This design was run with modified .lib files in place of the original ASAP7 PDK's. Gate delays, capacitances and power were changed (see the excerpt below), so these are not the results of the original ASAP7. The PDK's .lef, .gds and wire RC files are unchanged.

### config.mk
export PLATFORM = asap7
export DESIGN_NAME = serializador_flat
export DESIGN_NICKNAME = d
export VERILOG_FILES = /design/src/rtl/serializador_if.sv /design/src/rtl/serializador.sv /design/src/flat_wrapper.sv
export SDC_FILE = /design/constraint.sdc
export NUM_CORES = 1
export LEC_CHECK = 0
export BUFFER_PORTS_ARGS = -buffer_cell BUFx2_ASAP7_75t_R
export CAP_MARGIN = 10
export CELL_PAD_IN_SITES_DETAIL_PLACEMENT = 2
export CELL_PAD_IN_SITES_GLOBAL_PLACEMENT = 2
export CORE_MARGIN = 1
export CORE_UTILIZATION = 41
export CORNER = TC
export CTS_CLUSTER_SIZE = 10
export DETAILED_ROUTE_END_ITERATION = 8
export GPL_ROUTABILITY_DRIVEN = 1
export PLACE_DENSITY = 0.87
export RECOVER_POWER = 50
export REMOVE_ABC_BUFFERS = 1
export SLEW_MARGIN = 20
export SYNTH_ARGS = -nofsm -noshare
export SYNTH_HDL_FRONTEND = slang
export SYNTH_SLANG_ARGS = --single-unit
export TC_NLDM_LIB_FILES = /design/modified/asap7sc7p5t_AO_RVT_TT_nldm_211120.lib /design/modified/asap7sc7p5t_INVBUF_RVT_TT_nldm_220122.lib /design/modified/asap7sc7p5t_OA_RVT_TT_nldm_211120.lib /design/modified/asap7sc7p5t_SIMPLE_RVT_TT_nldm_211120.lib /design/modified/asap7sc7p5t_SEQ_RVT_TT_nldm_220123.lib
export TNS_END_PERCENT = 50
### constraint.sdc
# times in ps, capacitances in fF
create_clock -name clk_100KHz -period 670 [get_ports clk_100KHz]
set_input_delay 0 -clock clk_100KHz [delete_from_list [all_inputs] [get_ports clk_100KHz]]
set_output_delay 0 -clock clk_100KHz [all_outputs]
set_load 1 [all_outputs]
### src/rtl/serializador_if.sv
// Parallel producer / serial receiver signal bundle for serializador.
// The slave modport is the serializer's view; master is the producer/receiver side.
interface serializador_if;
    logic [7:0] data_in;
    logic       write_in;
    logic       status_out;
    logic       empty_out;
    logic       overflow_out;
    logic       data_out;
    logic       write_out;
    logic       status_in;
    logic       err_out;

    modport slave (
        input  data_in, write_in, status_in,
        output status_out, empty_out, overflow_out, data_out, write_out, err_out
    );

    modport master (
        output data_in, write_in, status_in,
        input  status_out, empty_out, overflow_out, data_out, write_out, err_out
    );
endinterface

### src/rtl/serializador.sv
// serializador: byte FIFO feeding an MSB-first bit-serial link, one busy/idle handshake per byte.
// Define SER_TIMEOUT_EN to add a watchdog on the handshake wait states (err_out pulse).
module serializador #(
    parameter int unsigned DEPTH   = 4,
    parameter int unsigned TIMEOUT = 1023
) (
    input logic           clk_100KHz,
    input logic           reset,
    serializador_if.slave ser
);
    localparam int unsigned AW = $clog2(DEPTH);

    typedef logic [AW:0]   cnt_t;
    typedef logic [AW-1:0] ptr_t;
    typedef enum logic [1:0] {IDLE, SHIFT, WAIT_HI, WAIT_LO} state_t;

    state_t     state_q, state_d;
    logic [7:0] mem [DEPTH];
    ptr_t       wr_ptr_q, wr_ptr_d;
    ptr_t       rd_ptr_q, rd_ptr_d;
    cnt_t       count_q, count_d;
    logic [7:0] shreg_q, shreg_d;
    logic [2:0] bitcnt_q, bitcnt_d;
    logic       push, pop;
    logic [7:0] head;

    logic status_q, status_d;
    logic empty_q, empty_d;
    logic overflow_q, overflow_d;
    logic data_q, data_d;
    logic write_q, write_d;

`ifdef SER_TIMEOUT_EN
    localparam int unsigned WW = $clog2(TIMEOUT + 1);
    logic [WW-1:0] wait_q, wait_d, wait_inc;
    logic          wait_expired;
    logic          err_q, err_d;

    assign wait_inc     = wait_q + 1'b1;
    assign wait_expired = (wait_inc == WW'(TIMEOUT));
`else
    logic [31:0] unused_timeout;
    assign unused_timeout = TIMEOUT;
`endif

    assign head = mem[rd_ptr_q];

    always_comb begin
        state_d    = state_q;
        shreg_d    = shreg_q;
        bitcnt_d   = bitcnt_q;
        write_d    = 1'b0;
        data_d     = 1'b0;
`ifdef SER_TIMEOUT_EN
        wait_d     = '0;
        err_d      = 1'b0;
`endif
        // The pop decision feeds the push-when-full rule, so it is resolved first.
        pop        = (state_q == IDLE) && (count_q != '0) && !ser.status_in;
        push       = ser.write_in && ((count_q != cnt_t'(DEPTH)) || pop);
        wr_ptr_d   = wr_ptr_q + ptr_t'(push);
        rd_ptr_d   = rd_ptr_q + ptr_t'(pop);
        count_d    = count_q + cnt_t'(push) - cnt_t'(pop);

        case (state_q)
            IDLE: begin
                if (pop) begin
                    // Bit 7 leaves on the pop edge; the register keeps the remaining seven.
                    write_d  = 1'b1;
                    data_d   = head[7];
                    shreg_d  = {head[6:0], 1'b0};
                    bitcnt_d = '0;
                    state_d  = SHIFT;
                end
            end
            SHIFT: begin
                if (bitcnt_q == 3'd7) begin
                    state_d = WAIT_HI;
                end else begin
                    write_d  = 1'b1;
                    data_d   = shreg_q[7];
                    shreg_d  = {shreg_q[6:0], 1'b0};
                    bitcnt_d = bitcnt_q + 3'd1;
                end
            end
            WAIT_HI: begin
                if (ser.status_in) begin
                    state_d = WAIT_LO;
                end
`ifdef SER_TIMEOUT_EN
                else if (wait_expired) begin
                    err_d   = 1'b1;
                    state_d = IDLE;
                end else begin
                    wait_d = wait_inc;
                end
`endif
            end
            WAIT_LO: begin
                if (!ser.status_in) begin
                    state_d = IDLE;
                end
`ifdef SER_TIMEOUT_EN
                else if (wait_expired) begin
                    err_d   = 1'b1;
                    state_d = IDLE;
                end else begin
                    wait_d = wait_inc;
                end
`endif
            end
            default: state_d = IDLE;
        endcase

        status_d   = (count_d == cnt_t'(DEPTH));
        empty_d    = (count_d == '0) && (state_d == IDLE);
        overflow_d = ser.write_in && !push;
    end

    always_ff @(posedge clk_100KHz) begin
        if (push && !reset) begin
            mem[wr_ptr_q] <= ser.data_in;
        end
    end

    always_ff @(posedge clk_100KHz) begin
        if (reset) begin
            state_q    <= IDLE;
            wr_ptr_q   <= '0;
            rd_ptr_q   <= '0;
            count_q    <= '0;
            shreg_q    <= '0;
            bitcnt_q   <= '0;
            status_q   <= 1'b0;
            empty_q    <= 1'b1;
            overflow_q <= 1'b0;
            data_q     <= 1'b0;
            write_q    <= 1'b0;
        end else begin
            state_q    <= state_d;
            wr_ptr_q   <= wr_ptr_d;
            rd_ptr_q   <= rd_ptr_d;
            count_q    <= count_d;
            shreg_q    <= shreg_d;
            bitcnt_q   <= bitcnt_d;
            status_q   <= status_d;
            empty_q    <= empty_d;
            overflow_q <= overflow_d;
            data_q     <= data_d;
            write_q    <= write_d;
        end
    end

`ifdef SER_TIMEOUT_EN
    always_ff @(posedge clk_100KHz) begin
        if (reset) begin
            wait_q <= '0;
            err_q  <= 1'b0;
        end else begin
            wait_q <= wait_d;
            err_q  <= err_d;
        end
    end

    assign ser.err_out = err_q;
`else
    assign ser.err_out = 1'b0;
`endif

    assign ser.status_out   = status_q;
    assign ser.empty_out    = empty_q;
    assign ser.overflow_out = overflow_q;
    assign ser.data_out     = data_q;
    assign ser.write_out    = write_q;
endmodule
### src/flat_wrapper.sv
// flat-port wrapper written by rule: the top's interface ports become plain ports
module serializador_flat 
#(
    parameter int unsigned DEPTH   = 4,
    parameter int unsigned TIMEOUT = 1023
)
  (clk_100KHz, reset, ser_data_in, ser_write_in, ser_status_in, ser_status_out, ser_empty_out, ser_overflow_out, ser_data_out, ser_write_out, ser_err_out);
  serializador_if ser_i ();
  input logic clk_100KHz;
  input logic reset;
  input wire logic [$bits(ser_i.data_in)-1:0] ser_data_in;
  input wire logic [$bits(ser_i.write_in)-1:0] ser_write_in;
  input wire logic [$bits(ser_i.status_in)-1:0] ser_status_in;
  output wire logic [$bits(ser_i.status_out)-1:0] ser_status_out;
  output wire logic [$bits(ser_i.empty_out)-1:0] ser_empty_out;
  output wire logic [$bits(ser_i.overflow_out)-1:0] ser_overflow_out;
  output wire logic [$bits(ser_i.data_out)-1:0] ser_data_out;
  output wire logic [$bits(ser_i.write_out)-1:0] ser_write_out;
  output wire logic [$bits(ser_i.err_out)-1:0] ser_err_out;
  assign ser_i.data_in = ser_data_in;
  assign ser_i.write_in = ser_write_in;
  assign ser_i.status_in = ser_status_in;
  assign ser_status_out = ser_i.status_out;
  assign ser_empty_out = ser_i.empty_out;
  assign ser_overflow_out = ser_i.overflow_out;
  assign ser_data_out = ser_i.data_out;
  assign ser_write_out = ser_i.write_out;
  assign ser_err_out = ser_i.err_out;
  serializador #(.DEPTH(DEPTH), .TIMEOUT(TIMEOUT)) u_core (.clk_100KHz(clk_100KHz), .reset(reset), .ser(ser_i));
endmodule
### asap7_excerpts/config.mk
# Excerpt of asap7/config.mk
# A value set with ?= is a default, which the design's own settings replace.
export DONT_USE_CELLS          = *x1p*_ASAP7* *xp*_ASAP7*
export DONT_USE_CELLS          += SDF* ICG*
export IO_PLACER_H             ?= M4
export IO_PLACER_V             ?= M5
export MIN_ROUTING_LAYER       ?= M2
export MIN_CLK_ROUTING_LAYER   ?= M4
export MAX_ROUTING_LAYER       ?= M7
### asap7_excerpts/tech.lef
# Excerpt of asap7/lef/asap7_tech_1x_201209.lef
LAYER M1
  TYPE ROUTING ;
  DIRECTION VERTICAL ;
  PITCH 0.036 ;
  WIDTH 0.018 ;
END M1
LAYER M2
  TYPE ROUTING ;
  DIRECTION HORIZONTAL ;
  WIDTH 0.018 ;
  PITCH 0.045 0.036 ;
END M2
LAYER M3
  TYPE ROUTING ;
  DIRECTION VERTICAL ;
  PITCH 0.036 ;
  WIDTH 0.018 ;
END M3
LAYER M4
  TYPE ROUTING ;
  DIRECTION HORIZONTAL ;
  PITCH 0.048 ;
  WIDTH 0.024 ;
END M4
LAYER M5
  TYPE ROUTING ;
  DIRECTION VERTICAL ;
  PITCH 0.048 ;
  WIDTH 0.024 ;
END M5
LAYER M6
  TYPE ROUTING ;
  DIRECTION HORIZONTAL ;
  PITCH 0.064 ;
  WIDTH 0.032 ;
END M6
LAYER M7
  TYPE ROUTING ;
  DIRECTION VERTICAL ;
  PITCH 0.064 ;
  WIDTH 0.032 ;
  TYPE ROUTING ;
  DIRECTION VERTICAL ;
END M7
# Excerpt of asap7/lef/asap7sc7p5t_28_R_1x_220121a.lef
SITE asap7sc7p5t
  CLASS CORE ;
  SIZE 0.054 BY 0.270 ;
END asap7sc7p5t
### asap7_excerpts/setRC.tcl
# Excerpt of asap7/setRC.tcl
# kohm/um and fF/um, for estimates until the routed wires are extracted.
set_layer_rc -layer M2 -resistance 4.62311E-02 -capacitance 1.84542E-01
set_layer_rc -layer M3 -resistance 3.63251E-02 -capacitance 1.53955E-01
set_layer_rc -layer M4 -resistance 2.03083E-02 -capacitance 1.89434E-01
set_layer_rc -layer M5 -resistance 1.93005E-02 -capacitance 1.71593E-01
set_layer_rc -layer M6 -resistance 1.18619E-02 -capacitance 1.76146E-01
set_layer_rc -layer M7 -resistance 1.25311E-02 -capacitance 1.47030E-01
set_wire_rc -signal -resistance 3.23151E-02 -capacitance 1.73323E-01
set_wire_rc -clock -resistance 5.13971E-02 -capacitance 1.44549E-01
### asap7_excerpts/modified/cells.lib
/* modified .lib (not the original values) */
/* An excerpt, not the whole library; the values are the modified ones that the flow read. It holds,
   for a selection of cell families, the type with the most instances after synthesis of the first
   run. Some cells of the worst setup path after synthesis of the first run are included. Some of
   that path's arcs have their delay table, with only the index points near the path's slews and
   loads. Of an arc's conditions, only those that set its delay on the path are kept. Further tables
   are examples, with their first few index points only. All files have the units and conditions of
   the first. Other cells, attributes and tables are omitted. */
/* /design/modified/asap7sc7p5t_AO_RVT_TT_nldm_211120.lib (modified) */
library (asap7sc7p5t_AO_RVT_TT_nldm_211120) {
  delay_model : table_lookup;
  capacitive_load_unit (1,ff);
  leakage_power_unit : "1pW";
  time_unit : "1ps";
  voltage_unit : "1V";
  nom_voltage : 0.7;
  lu_table_template (delay_template_7x7_x1) {
    variable_1 : input_net_transition;
    variable_2 : total_output_net_capacitance;
  }
  cell (AO21x1_ASAP7_75t_R) {
    area : 0.08748;
    leakage_power () {
      value : 114.053;
    }
    pin (Y) {
      direction : output;
      function : "(A1 * A2) + (B)";
      timing () {
        related_pin : "A1";
        timing_sense : positive_unate;
        timing_type : combinational;
        cell_rise (delay_template_7x7_x1) {
          index_1 ("5, 10");
          index_2 ("0.72, 1.44, 2.88");
          values ( \
            "18.8479, 22.5473, 29.2694", \
            "20.1003, 23.7979, 30.5138" \
          );
        }
      }
    }
    pin (A1) {
      direction : input;
      capacitance : 0.528224;
    }
    pin (A2) {
      direction : input;
      capacitance : 0.541519;
    }
    pin (B) {
      direction : input;
      capacitance : 0.5422;
    }
  }
}
/* /design/modified/asap7sc7p5t_INVBUF_RVT_TT_nldm_220122.lib (modified) */
library (asap7sc7p5t_INVBUF_RVT_TT_nldm_211120) {
  lu_table_template (delay_template_7x7_x1) {
    variable_1 : input_net_transition;
    variable_2 : total_output_net_capacitance;
  }
  cell (BUFx2_ASAP7_75t_R) {
    area : 0.0729;
    leakage_power () {
      value : 106.412;
    }
    pin (Y) {
      direction : output;
      function : "A";
      timing () {
        related_pin : "A";
        timing_sense : positive_unate;
        timing_type : combinational;
        cell_rise (delay_template_7x7_x1) {
          index_1 ("5, 10, 20");
          index_2 ("1.44, 2.88, 5.76");
          values ( \
            "16.1108, 19.265, 24.949", \
            "17.8019, 20.8899, 26.678", \
            "20.8752, 23.9841, 29.643" \
          );
        }
      }
    }
    pin (A) {
      direction : input;
      capacitance : 0.502222;
    }
  }
  cell (INVx1_ASAP7_75t_R) {
    area : 0.04374;
    leakage_power () {
      value : 59.8558;
    }
    pin (Y) {
      direction : output;
      function : "!A";
      timing () {
        related_pin : "A";
        timing_sense : negative_unate;
        timing_type : combinational;
        cell_rise (delay_template_7x7_x1) {
          index_1 ("5, 10, 20");
          index_2 ("0.72, 1.44");
          values ( \
            "10.3607, 14.7619", \
            "13.049, 17.4239", \
            "17.3898, 22.9029" \
          );
        }
      }
    }
    pin (A) {
      direction : input;
      capacitance : 0.731515;
    }
  }
}
/* /design/modified/asap7sc7p5t_OA_RVT_TT_nldm_211120.lib (modified) */
library (asap7sc7p5t_OA_RVT_TT_nldm_211120) {
  lu_table_template (delay_template_7x7_x1) {
    variable_1 : input_net_transition;
    variable_2 : total_output_net_capacitance;
  }
  power_lut_template (power_template_7x7_x1) {
    variable_1 : input_transition_time;
    variable_2 : total_output_net_capacitance;
  }
  cell (OA21x2_ASAP7_75t_R) {
    area : 0.10206;
    leakage_power () {
      value : 270.289;
    }
    pin (Y) {
      direction : output;
      function : "(A1 * B) + (A2 * B)";
      internal_power () {
        related_pin : "B";
        when : "(!A1 * A2)";
        rise_power (power_template_7x7_x1) {
          index_1 ("5, 10, 20");
          index_2 ("1.44, 2.88, 5.76");
          values ( \
            "0.137306, 0.143941, 0.150673", \
            "0.134378, 0.140814, 0.147718", \
            "0.13107, 0.13405, 0.141548" \
          );
        }
      }
    }
    pin (A1) {
      direction : input;
      capacitance : 0.532497;
    }
    pin (A2) {
      direction : input;
      capacitance : 0.561495;
    }
    pin (B) {
      direction : input;
      capacitance : 0.549748;
    }
  }
  cell (OAI21x1_ASAP7_75t_R) {
    area : 0.11664;
    pin (Y) {
      direction : output;
      function : "(!A1 * !A2) + (!B)";
      timing () {
        related_pin : "A1";
        timing_sense : negative_unate;
        timing_type : combinational;
        cell_rise (delay_template_7x7_x1) {
          index_1 ("10, 20, 40");
          index_2 ("0.72, 1.44, 2.88");
          values ( \
            "20.3796, 25.3304, 35.1198", \
            "25.7917, 30.9996, 40.823", \
            "33.5281, 40.4019, 52.1022" \
          );
        }
      }
    }
    pin (A1) {
      direction : input;
      capacitance : 1.0679;
    }
    pin (A2) {
      direction : input;
      capacitance : 0.914397;
    }
    pin (B) {
      direction : input;
      capacitance : 1.20066;
    }
  }
}
/* /design/modified/asap7sc7p5t_SIMPLE_RVT_TT_nldm_211120.lib (modified) */
library (asap7sc7p5t_SIMPLE_RVT_TT_nldm_211120) {
  lu_table_template (delay_template_7x7_x1) {
    variable_1 : input_net_transition;
    variable_2 : total_output_net_capacitance;
  }
  power_lut_template (power_template_7x7_x1) {
    variable_1 : input_transition_time;
    variable_2 : total_output_net_capacitance;
  }
  cell (AND3x1_ASAP7_75t_R) {
    area : 0.08748;
    leakage_power () {
      value : 105.798;
    }
    pin (Y) {
      direction : output;
      function : "(A * B * C)";
      timing () {
        related_pin : "C";
        timing_sense : positive_unate;
        timing_type : combinational;
        cell_rise (delay_template_7x7_x1) {
          index_1 ("10, 20, 40, 80");
          index_2 ("0.72, 1.44, 2.88");
          values ( \
            "27.1985, 31.3899, 38.6263", \
            "29.1601, 33.3405, 40.5595", \
            "32.4102, 36.6932, 44.0206", \
            "37.3881, 41.7609, 49.2246" \
          );
        }
      }
    }
    pin (A) {
      direction : input;
      capacitance : 0.613345;
    }
    pin (B) {
      direction : input;
      capacitance : 0.575136;
    }
    pin (C) {
      direction : input;
      capacitance : 0.574382;
    }
  }
  cell (FAx1_ASAP7_75t_R) {
    area : 0.20412;
    leakage_power () {
      value : 222.798;
    }
    pin (CON) {
      direction : output;
      function : "(!A * !B) + (!A * !CI) + (!B * !CI)";
      timing () {
        related_pin : "CI";
        timing_sense : negative_unate;
        timing_type : combinational;
        when : "(A * !B)";
        cell_fall (delay_template_7x7_x1) {
          index_1 ("20, 40, 80, 160");
          index_2 ("0.72, 1.44");
          values ( \
            "18.3187, 22.5031", \
            "23.7084, 28.7885", \
            "30.9688, 37.5859", \
            "40.0814, 49.1531" \
          );
        }
      }
    }
    pin (SN) {
      direction : output;
      function : "(A * B * !CI) + (A * !B * CI) + (!A * B * CI) + (!A * !B * !CI)";
    }
    pin (A) {
      direction : input;
      capacitance : 2.44813;
    }
    pin (B) {
      direction : input;
      capacitance : 2.67559;
    }
    pin (CI) {
      direction : input;
      capacitance : 2.00258;
    }
  }
  cell (NAND2x1_ASAP7_75t_R) {
    area : 0.08748;
    leakage_power () {
      value : 145.977;
    }
    pin (Y) {
      direction : output;
      function : "(!A) + (!B)";
      internal_power () {
        related_pin : "B";
        rise_power (power_template_7x7_x1) {
          index_1 ("5, 10");
          index_2 ("0.72, 1.44, 2.88");
          values ( \
            "0.116337, 0.120965, 0.124713", \
            "0.11176, 0.115386, 0.11958" \
          );
        }
      }
    }
    pin (A) {
      direction : input;
      capacitance : 1.00008;
    }
    pin (B) {
      direction : input;
      capacitance : 1.00023;
    }
  }
  cell (NAND2x2_ASAP7_75t_R) {
    area : 0.1458;
    pin (Y) {
      direction : output;
      function : "(!A) + (!B)";
      timing () {
        related_pin : "A";
        timing_sense : negative_unate;
        timing_type : combinational;
        cell_rise (delay_template_7x7_x1) {
          index_1 ("20, 40, 80");
          index_2 ("5.76, 11.52");
          values ( \
            "35.5771, 52.2689", \
            "46.5248, 63.3923", \
            "63.5771, 84.5601" \
          );
        }
      }
    }
    pin (A) {
      direction : input;
      capacitance : 1.94127;
    }
    pin (B) {
      direction : input;
      capacitance : 2.05992;
    }
  }
  cell (NOR2x1_ASAP7_75t_R) {
    area : 0.08748;
    leakage_power () {
      value : 67.2915;
    }
    pin (Y) {
      direction : output;
      function : "(!A * !B)";
      timing () {
        related_pin : "B";
        timing_sense : negative_unate;
        timing_type : combinational;
        cell_rise (delay_template_7x7_x1) {
          index_1 ("10, 20");
          index_2 ("0.72, 1.44");
          values ( \
            "12.0447, 15.7845", \
            "15.2246, 19.6232" \
          );
        }
      }
    }
    pin (A) {
      direction : input;
      capacitance : 1.35184;
    }
    pin (B) {
      direction : input;
      capacitance : 1.37319;
    }
  }
  cell (OR3x1_ASAP7_75t_R) {
    area : 0.08748;
    leakage_power () {
      value : 125.459;
    }
    pin (Y) {
      direction : output;
      function : "(A) + (B) + (C)";
      timing () {
        related_pin : "A";
        timing_sense : positive_unate;
        timing_type : combinational;
        cell_rise (delay_template_7x7_x1) {
          index_1 ("5, 10");
          index_2 ("0.72, 1.44, 2.88");
          values ( \
            "23.4163, 28.8024, 39.038", \
            "26.3655, 31.7414, 41.9932" \
          );
        }
      }
    }
    pin (A) {
      direction : input;
      capacitance : 0.774877;
    }
    pin (B) {
      direction : input;
      capacitance : 0.724511;
    }
    pin (C) {
      direction : input;
      capacitance : 0.724886;
    }
  }
  cell (TIELOx1_ASAP7_75t_R) {
    area : 0.04374;
    leakage_power () {
      value : 2.13571;
    }
    pin (L) {
      direction : output;
      function : "0";
    }
  }
  cell (XNOR2x2_ASAP7_75t_R) {
    area : 0.16038;
    leakage_power () {
      value : 359.536;
    }
    pin (Y) {
      direction : output;
      function : "(A * B) + (!A * !B)";
      timing () {
        related_pin : "B";
        timing_sense : negative_unate;
        timing_type : combinational;
        when : "!A";
        cell_fall (delay_template_7x7_x1) {
          index_1 ("5, 10, 20, 40");
          index_2 ("1.44, 2.88, 5.76");
          values ( \
            "36.1773, 40.0508, 46.3486", \
            "37.7499, 41.5876, 47.891", \
            "40.5325, 44.396, 50.691", \
            "44.6915, 48.5499, 54.8398" \
          );
        }
      }
    }
    pin (A) {
      direction : input;
      capacitance : 0.953202;
    }
    pin (B) {
      direction : input;
      capacitance : 0.921541;
    }
  }
}
/* /design/modified/asap7sc7p5t_SEQ_RVT_TT_nldm_220123.lib (modified) */
library (asap7sc7p5t_SEQ_RVT_TT_nldm_220123) {
  lu_table_template (delay_template_7x7) {
    variable_1 : input_net_transition;
    variable_2 : total_output_net_capacitance;
  }
  power_lut_template (passive_power_template_7x1) {
    variable_1 : input_transition_time;
  }
  cell (DFFHQNx1_ASAP7_75t_R) {
    area : 0.2916;
    leakage_power () {
      value : 181.492;
    }
    pin (QN) {
      direction : output;
      function : "IQN";
      timing () {
        related_pin : "CLK";
        timing_sense : non_unate;
        timing_type : rising_edge;
        cell_fall (delay_template_7x7) {
          index_1 ("5, 10, 20");
          index_2 ("1.44, 2.88, 5.76");
          values ( \
            "81.5129, 94.9013, 114.908", \
            "84.3101, 97.6998, 117.707", \
            "89.5794, 102.966, 122.978" \
          );
        }
      }
    }
    pin (CLK) {
      direction : input;
      capacitance : 0.564936;
      internal_power () {
        when : "(!D * !QN)";
        fall_power (passive_power_template_7x1) {
          index_1 ("5, 10");
          values ( \
            "0.413163, 0.410692" \
          );
        }
      }
    }
    pin (D) {
      direction : input;
      capacitance : 0.664998;
    }
    ff (IQN,IQNN) {
      clocked_on : "CLK";
      next_state : "!D";
    }
  }
}
# results with the modified .lib
# Cells and area after synthesis of the first run, for the excerpt's cell types
[synth_cells_by_type]
columns = ["cell_type", "n", "area_um2"]
rows = [
  ["DFFHQNx1", 56, 16.330],
  ["NAND2x1", 52, 4.549],
  ["OA21x2", 42, 4.287],
  ["INVx1", 33, 1.443],
  ["OAI21x1", 12, 1.400],
  ["NOR2x1", 12, 1.050],
  ["BUFx2", 11, 0.802],
  ["AND3x1", 8, 0.700],
  ["OR3x1", 8, 0.700],
  ["XNOR2x2", 4, 0.642],
  ["AO21x1", 3, 0.262],
  ["FAx1", 1, 0.204],
  ["NAND2x2", 1, 0.146],
  ["TIELOx1", 1, 0.044],
  ["types not in the excerpt (12)", 55, 7.130],
  ["all cells", 299, 39.687],
]

# Worst setup path after synthesis of the first run, arc by arc
# No wires, ideal clock.
[synth_launch]
path_kind = "reg2reg"
launch_clock_arrival_ps = 0.0
[synth_arcs]
columns = ["cell_type", "pins", "edge_in_out", "input_transition_ps", "fanout", "load_cap_fF", "cell_delay_ps"]
rows = [
  ["DFFHQNx1", "CLK -> QN", "rise -> fall", 0.0, 5, 5.15, 107.9],
  ["NAND2x2", "A -> Y", "fall -> rise", 79.3, 8, 6.77, 67.0],
  ["NOR3x1", "B -> Y", "rise -> fall", 75.4, 10, 9.67, 80.2],
  ["AND2x2", "B -> Y", "fall -> fall", 100.9, 2, 3.73, 54.3],
  ["OAI21x1", "A1 -> Y", "fall -> rise", 22.8, 1, 2.00, 36.2],
  ["FAx1", "CI -> CON", "rise -> fall", 46.9, 1, 0.82, 25.7],
  ["XNOR2x2", "B -> Y", "fall -> rise", 30.6, 1, 0.92, 36.2],
  ["XNOR2x2", "B -> Y", "rise -> fall", 12.0, 2, 1.93, 39.6],
  ["NOR2x1", "B -> Y", "fall -> rise", 15.7, 2, 1.24, 16.8],
  ["AND3x1", "C -> Y", "rise -> rise", 21.1, 1, 0.66, 29.0],
]
[synth_path_end]
t_arrival_ps = 492.9
required_ps = 636.6
setup_slack_ps = 143.7

# results with the modified .lib
==> results of run 1 <==
## critical path: stages, from the launching register on
cell      delay, ps
DFFHQNx1        153
NAND2x1          86
OA211x2         122
OR4x1            80
BUFx2            48
NAND2x1          30
OA21x2           45
BUFx2            19
## cell usage in the layout, fill, tap and decap left out
cell type	Yosys	routed
OR3x1	8	8
NAND2x1	52	53
XOR2x2	1	1
NOR3x1	1	1
OAI21x1	12	12
XNOR2x2	4	4
BUFx2	11	66
NAND3x1	1	1
INVx1	33	33
INVx5	0	1
OA211x2	23	23
DFFHQNx2	0	1
AND3x1	8	8
DFFHQNx1	56	55
AOI21x1	1	1
AND4x1	1	1
AO31x2	1	1
BUFx3	0	4
OR4x1	5	5
NOR2x1	12	12
FAx1	1	1
AO21x1	3	3
AND2x2	6	6
INVx4	0	1
OR2x2	5	5
OA21x2	42	42
TIELOx1	1	1
## area by class of cell
class	instances	area (sq um)	area share (%)
multi-input combinational	188	18.97	42.87
tie	1	0.04374	0.09885
tap	72	2.100	4.745
sequential	56	16.34	36.94
timing repair buffer	64	4.709	10.64
inverter	33	1.443	3.262
clock inverter	2	0.1895	0.4283
clock buffer	6	0.4520	1.021
## per-stage QoR
stage                     cells  worst slack [ps]
after CTS                   422             107.1
after global routing        422             44.49
after detailed placement    373             122.5
final                       422             67.15
after floorplan             278             98.03
after global placement      373             132.8
## repair_timing
item                                   CTS  global route
hold buffers                            41             0
gates resized for setup                  0             0
endpoints found under the hold margin   47             0
setup endpoints to repair                0             0
## metal layers
layer	wire length, um	up-vias	GRT usage (%)	share of wire, %
M1	-	1074	-	-
M2	311	1421	14.57	42
M3	381	56	15.50	52
M4	30	12	1.861	4.1
M5	10	0	1.506	1.4
M6	0	0	0	0
M7	0	-	0	0
## power breakdown
group / internal (mW) / total (mW) / switching, mW
Clock: 0.0124 / 0.0495 / 0.0370
Sequential: 0.118 / 0.148 / 0.0299
Combinational: 0.0811 / 0.160 / 0.0789
Total: 0.211 / 0.357 / 0.146
## worst max-delay path by stage
stage / startpoint / endpoint / cells past startpoint
final: u_core.state_q[1] / u_core.mem[1][4] / 7
after global placement: u_core.bitcnt_q[1] / u_core.shreg_q[2] / 5
after global routing: u_core.state_q[1] / u_core.mem[1][4] / 7
after floorplan: u_core.state_q[1] / u_core.mem[1][0] / 5
after CTS: u_core.bitcnt_q[1] / u_core.shreg_q[3] / 5
after detailed placement: u_core.state_q[1] / u_core.ser.status_out / 10
## logic make-up after synthesis
group | Yosys count | synth area share [%]
compound gates | 82 | 22.63
fa+ha+maj | 1 | 0.5143
xor+xnor | 5 | 2.021
other cells | 1 | 0.1102
buf+inv | 54 | 10.80
flops | 56 | 41.15
simple gates | 100 | 22.78
## state kept, by name, summed over array words and instances, names as in the netlist
register,flops
u_core.state_q,2
u_core.ser.status_out,1
u_core.ser.overflow_out,1
u_core.count_q,3
u_core.ser.data_out,1
u_core.mem,32
u_core.wr_ptr_q,2
u_core.ser.write_out,1
u_core.rd_ptr_q,2
u_core.ser.empty_out,1
u_core.shreg_q,7
u_core.bitcnt_q,3
==> results.toml, run 1 <==
[global_route]
grt-ovfl-total = 0
grt_max_degree = 36
grt_util_all_layers_pct = 6.941
grt_pass1_vias = 2712
grt_pass1_wl_um = 1232

[timing]
tightest_slew_ps = 163.5
timing.final.crit_share_pct = 89.98
finalHoldViolations = 0
grt_setup_unrepaired = "no"
maxClockFrequency_mhz = 1659
drv_slew = 0
fin_setup_tns_ps = 0
hold_ws_ps = 5.536
layout_min_cycle_time_ps = 602.9
clock_skew_ps = 7.618
slew_headroom_pct = 48.90
setup_viol = 0

[critical_path]
rrSetupSlack_ps = 67
cp_max_fo = 16
critPathArrivalTime_ps = 650
reg2reg_to = "u_core.mem[1][4]"
required_ps = 717
critPathCaptureType = "register"
r2r_start = "u_core.state_q[1]"
crit_path_start_kind = "register"
critPathKind = "register to register"
r2r_cells = 7

[clock_tree]
cts_tree = "built"
path_clk_slew_ps = 57
ctsLongestPathBuffers = 2
cts_buffers = 5
root_buffer = "BUFx2"
clk_latency_ps = 60
post-cts-setup-buffers = 0
htree_levels = 2
cts_sinks = 56

[placed_design]
placed_area_sq_um = 40.74
port_buffers = 16
gp_congestion = 0.5306
hpwl_um = 459.4

[detailed_routing]
drtAntennaViolNets = 0
firstDrtPassIters = 3
wl_um = 733
vias_per_cell = 6.073
remaining_drc_errors = 0
drt-initial-drc-count = 28
vias = 2563
wl_per_cell_um = 1.737

[yosys]
synth-async-reset-ratio_pct = 0
seq_area_frac_synth_pct = 41.15
syn-instance-count = 299
synth.distinct_cells = 26
yosysMostFrequentCell = "DFFHQNx1"
post-synth-top-area-fraction_pct = 41.15
synth_top_cell_by_area = "DFFHQNx1"
yosys_warnings = 1
post_synth.cell_area_avg_sq_um = 0.1327
synth_area_leaders = "DFFHQNx1 41%, NAND2x1 11%, OA21x2 11%, OA211x2 6.8%, INVx1 3.6%"
syn_area_sq_um = 39.69
synth_ff_type = "DFFHQNx1"
synth_common_cells = "56 x DFFHQNx1, 52 x NAND2x1, 42 x OA21x2"
ys_seq_elements = 56

[layout]
syn_to_final_growth_pct = 11.50
final_cell_area_sq_um = 44.25
nNetsFinal = 362
drive_gt1_share_pct = 44.29
final_util_pct = 46.58
fillers = 645
diodes = 0

[power]
powerDensity_mw_per_mm2 = 8070
p_leak_nw = 40.17
p_total_uw = 357.1
ir_worst_vdd_uv = 2013

[run_status]
status = "complete, no violations"

[floorplan]
die_area_sq_um = 140.1
start_util_pct = 41.77
fp.dieW_um = 11.84
rows = 36
ios = 18
die_y_um = 11.84
core_sq_um = 95.00

[min_path]
whs_path_depth = 6
whs_endpoint = "u_core.ser.overflow_out"
min_from = "ser_write_in"
hp-class = "input port to register"

[job]
cap_violations = 0
No activity file was read; power rests on OpenSTA's default activity.
==> inputs of run 2 (changes only) <==
Settings changed: CELL_PAD_IN_SITES_DETAIL_PLACEMENT 2 to 0, MAX_ROUTING_LAYER set to M5.
# results with the modified .lib
==> run 2 against run 1 <==
Compared with the run above: combinational power hardly changed; clock-buffer cell count is 1 higher; global-route usage is 0.16 points higher; final cell count stayed put; hold slack better by 2.1 ps; via count is 3.9% lower; clock skew is 0.99 ps lower; flip-flop and latch count stayed put; routed wire length is 19% lower; die area stayed put; critical path type unchanged.
==> results.toml, run 2 (same netlist as run 1, synthesis figures left out) <==
[run_status]
status = "complete, no violations"

[floorplan]
ios = 18
rows = 36
die_y_um = 11.84
start_util_pct = 41.77
fp.dieW_um = 11.84
core_sq_um = 95.00
die_area_sq_um = 140.1

[detailed_routing]
firstDrtPassIters = 4
wl_um = 596
dr_wl_m3_um = 278
wl_per_cell_um = 1.412
vias_per_cell = 5.839
drt-initial-drc-count = 68
drtAntennaViolNets = 0
remaining_drc_errors = 0
wl_m4_um = 28
wl_m2_um = 276
vias = 2464

[global_route]
grt_pass1_wl_um = 1004
grt_util_all_layers_pct = 7.105
grt_pass1_vias = 2280
grt-ovfl-total = 0
grt_max_degree = 36

[critical_path]
reg2reg_to = "u_core.mem[3][4]"
rrSetupSlack_ps = 72
crit_path_start_kind = "register"
cp_max_fo = 16
critPathCaptureType = "register"
critPathArrivalTime_ps = 642
required_ps = 714
r2r_cells = 7
critPathKind = "register to register"
r2r_start = "u_core.state_q[1]"

[timing]
timing.final.crit_share_pct = 89.28
slew_headroom_pct = 50.32
finalHoldViolations = 0
maxClockFrequency_mhz = 1672
setup_viol = 0
clock_skew_ps = 6.627
grt_setup_unrepaired = "no"
drv_slew = 0
layout_min_cycle_time_ps = 598.2
tightest_slew_ps = 159.0
fin_setup_tns_ps = 0
setup_ws_ps = 71.82

[clock_tree]
cts_resized = 0
cts_tree = "built"
post-cts-setup-buffers = 0
ctsLongestPathBuffers = 2
cts_hold_buffers = 41
root_buffer = "BUFx2"
path_clk_slew_ps = 53
htree_levels = 2
cts_buffers = 5
cts_sinks = 56
clk_latency_ps = 58

[placed_design]
gp_congestion = 0.5648
hpwl_um = 394.5
port_buffers = 16
dp_slack_ps = 127.4

[layout]
drive_gt1_share_pct = 44.29
final_util_pct = 46.61
fillers = 521
seq_area_sq_um = 16.34
largest_reg_flops = 32
top_register = "u_core.mem"
syn_to_final_growth_pct = 11.57
largest_registers = "u_core.mem x32, u_core.shreg_q x7"
final_common_cell = "BUFx2"
diodes = 0
nNetsFinal = 362
final_cell_mix = "67 x BUFx2, 55 x DFFHQNx1, 53 x NAND2x1"
multi_input_area_sq_um = 18.97

[job]
cap_violations = 0

[power]
powerDensity_mw_per_mm2 = 8012
ir_worst_vdd_uv = 2445
p_leak_nw = 40.08
p_total_uw = 354.8

[min_path]
whs_endpoint = "u_core.ser.overflow_out"
hp-class = "input port to register"
min_from = "ser_write_in"
whs_path_depth = 6
[run 2: power breakdown]
group	switching [mW]	internal (mW)
Clock	0.0349	0.0156
Combinational	0.0760	0.0818
Sequential	0.0288	0.118
[run 2: worst max-delay path by stage]
stage | startpoint | end | slack (ps) | depth (start not counted)
floorplan | u_core.state_q[1] | u_core.mem[1][0] | 98 | 5
global placement | u_core.bitcnt_q[1] | u_core.shreg_q[2] | 133 | 5
detailed placement | u_core.state_q[1] | u_core.ser.status_out | 127 | 10
CTS | u_core.state_q[1] | u_core.ser.empty_out | 107 | 11
global route | u_core.state_q[1] | u_core.ser.empty_out | 51 | 11
finish | u_core.state_q[1] | u_core.mem[3][4] | 72 | 7
[run 2: routing by layer]
metal / part of all wire (%) / GRT usage, %
M7: 0 / -
M2: 46 / 12.87
M3: 47 / 10.72
M4: 4.7 / 1.687
M6: 0 / -
M5: 2.0 / 1.265
[run 2: cell type report]
class,instances,area share [%]
multi-input combinational,188,42.84
tap,72,4.742
timing repair buffer,64,10.60
clock inverter,1,0.1976
clock buffer,7,1.350
tie,1,0.09878
sequential,56,36.91
inverter,33,3.260
[run 2: stage by stage]
stage          hold WS (ps)  instances  instance area [sq um]
3_3_place_gp          28.02        373                  40.74
2_1_floorplan        -5.263        278                  36.84
4_1_cts               6.469        422                  44.41
6_report              7.625        422                  44.28
3_5_place_dp          27.46        373                  40.74
5_1_grt               8.436        422                  44.28
[run 2: worst max-delay path, cell delays in order (launching register included)]
cell and delay, ps:
DFFHQNx1 153, NAND2x1 86, OA211x2 121, OR4x1 80
BUFx2 44, NAND2x1 31, OA21x2 44, BUFx2 19
==> inputs of run 3 (changes only) <==
Settings changed: CELL_PAD_IN_SITES_DETAIL_PLACEMENT 0 to unset, CELL_PAD_IN_SITES_GLOBAL_PLACEMENT 2 to unset, CORE_UTILIZATION 41 to 60.
# results with the modified .lib
==> run 3 against run 2 <==
Compared with the run above: utilization is 23 points higher; register-to-register slack better by 3 ps; clock power is 21% higher; global-route usage is 3.1 points higher; flip-flop and latch count stayed put; die area is 27% lower; worst setup slack better by 3.1 ps; total power is 3.9% higher; critical path type unchanged; largest cell class unchanged; largest power group is now registers; highest routed layer unchanged.
==> results.toml, run 3 (same netlist as run 1, synthesis figures left out) <==
[power]
powerDensity_mw_per_mm2 = 8362
p_leak_nw = 40.49
p_total_uw = 368.6
ir_worst_vdd_uv = 2197

[layout]
finalNonFillerCells = 407
syn_to_final_growth_pct = 11.06
largest_registers = "u_core.mem x32, u_core.shreg_q x7"
final_common_cell = "BUFx2"
final_util_pct = 69.49
top_register = "u_core.mem"
seq_area_sq_um = 16.34
fillers = 337
diodes = 0
largest_reg_flops = 32
multi_input_area_sq_um = 18.97
final_cell_mix = "65 x BUFx2, 55 x DFFHQNx1, 53 x NAND2x1"
nNetsFinal = 361
drive_gt1_share_pct = 44.13

[detailed_routing]
drt-initial-drc-count = 40
vias_per_cell = 6.192
drtAntennaViolNets = 0
vias = 2520
remaining_drc_errors = 0
wl_per_cell_um = 1.496
firstDrtPassIters = 3
wl_um = 609

[clock_tree]
cts_resized = 0
htree_levels = 2
cts_sinks = 56
root_buffer = "BUFx2"
path_clk_slew_ps = 53
cts_buffers = 5
ctsLongestPathBuffers = 2
cts_tree = "built"
clk_latency_ps = 59

[run_status]
status = "complete, no violations"

[floorplan]
rows = 29
ios = 18
die_area_sq_um = 102.7
start_util_pct = 62.58
fp.dieW_um = 10.13
die_y_um = 10.13
core_sq_um = 63.42

[timing]
grt_setup_unrepaired = "no"
maxClockFrequency_mhz = 1680
clock_skew_ps = 6.701
tightest_slew_ps = 222.3
drv_slew = 0
setup_viol = 0
slew_headroom_pct = 30.55
finalHoldViolations = 0
fin_setup_tns_ps = 0
timing.final.crit_share_pct = 88.82
layout_min_cycle_time_ps = 595.1
hold_ws_ps = 5.176

[critical_path]
crit_slowest_cell = "DFFHQNx1"
crit_path_start_kind = "register"
critPathArrivalTime_ps = 641
crit_chain = "NAND2x1 > OA211x2 > OR4x1 > BUFx2 > NAND2x1 > OA21x2 > BUFx2"
slowest_delay_ps = 153
crit_cells = 7
critical-path-top-delay-family = "simple AND/OR/NAND/NOR gates"
r2r_cells = 7
critPathKind = "register to register"
critPathCaptureType = "register"
cp_max_fo = 16
critical_path_buf_inv_count = 2
required_ps = 716

[placed_design]
placed_cells_incl_taps = 358
port_buffers = 16
hpwl_um = 401.6
gp_congestion = 0.6078

[global_route]
grt_util_all_layers_pct = 10.16
grt-ovfl-total = 0
grt_pass1_wl_um = 1028
grt_pass1_vias = 2427
grt_max_degree = 33

[job]
cap_violations = 0

[min_path]
hp-class = "input port to register"
whs_path_depth = 6
[run 3: per-stage QoR]
| stage | setup WS, ps | cell area [sq um] |
|---|---|---|
| after global routing | 59.18 | 44.08 |
| after CTS | 115.0 | 44.18 |
| final | 74.93 | 44.08 |
| after global placement | 148.7 | 40.24 |
| after detailed placement | 137.3 | 40.24 |
| after floorplan | 98.03 | 36.84 |
[run 3: where the power goes]
| part | total, mW | internal, mW | leakage [nW] | switching [mW] |
|---|---|---|---|---|
| sequential | 0.155 | 0.118 | 9.97 | 0.0369 |
| clock | 0.0613 | 0.0255 | 1.00 | 0.0359 |
| combinational | 0.153 | 0.0816 | 29.5 | 0.0710 |
[run 3: worst reg2reg max path: cells and delay by family (launching register included)]
kind,cells,stage delay (ps)
AOI/OAI and AO/OA,2,167
DFF,1,153
and+or+nand+nor,3,201
buffers and inverters,2,62
[run 3: per-layer routing]
layer  track usage (%)  wire length (um)  vias up
M1                   -                 -     1072
M4               2.271                45       12
M7                   -                 0        -
M2               17.12               246     1332
M3               16.49               306      104
M6                   -                 0        0
M5               1.817                10        0
[run 3: final cells by class]
class / count / share of cell area (%)
repair buffers: 63 / 10.52
clock inverters: 2 / 0.3308
inverters: 33 / 3.275
flip-flops and latches: 56 / 37.08
well taps: 58 / 3.837
clock buffers: 6 / 1.819
tie cells: 1 / 0.09924
multi-input cells: 188 / 43.04
[run 3: path summary, 6_finish.rpt]
check                          from                       to  slack (ps)
setup / recovery  u_core.state_q[1]         u_core.mem[1][1]          75
setup reg to reg  u_core.state_q[1]         u_core.mem[1][1]          75
hold reg to reg    u_core.mem[2][6]         u_core.mem[2][6]         115
hold / removal         ser_write_in  u_core.ser.overflow_out           5
[run 3: repair_timing]
item / CTS / global route
hold buffers: 41 / 0
endpoints found under the hold margin: 47 / 0
setup buffers: 0 / 0
endpoints found under the setup margin: 0 / 0
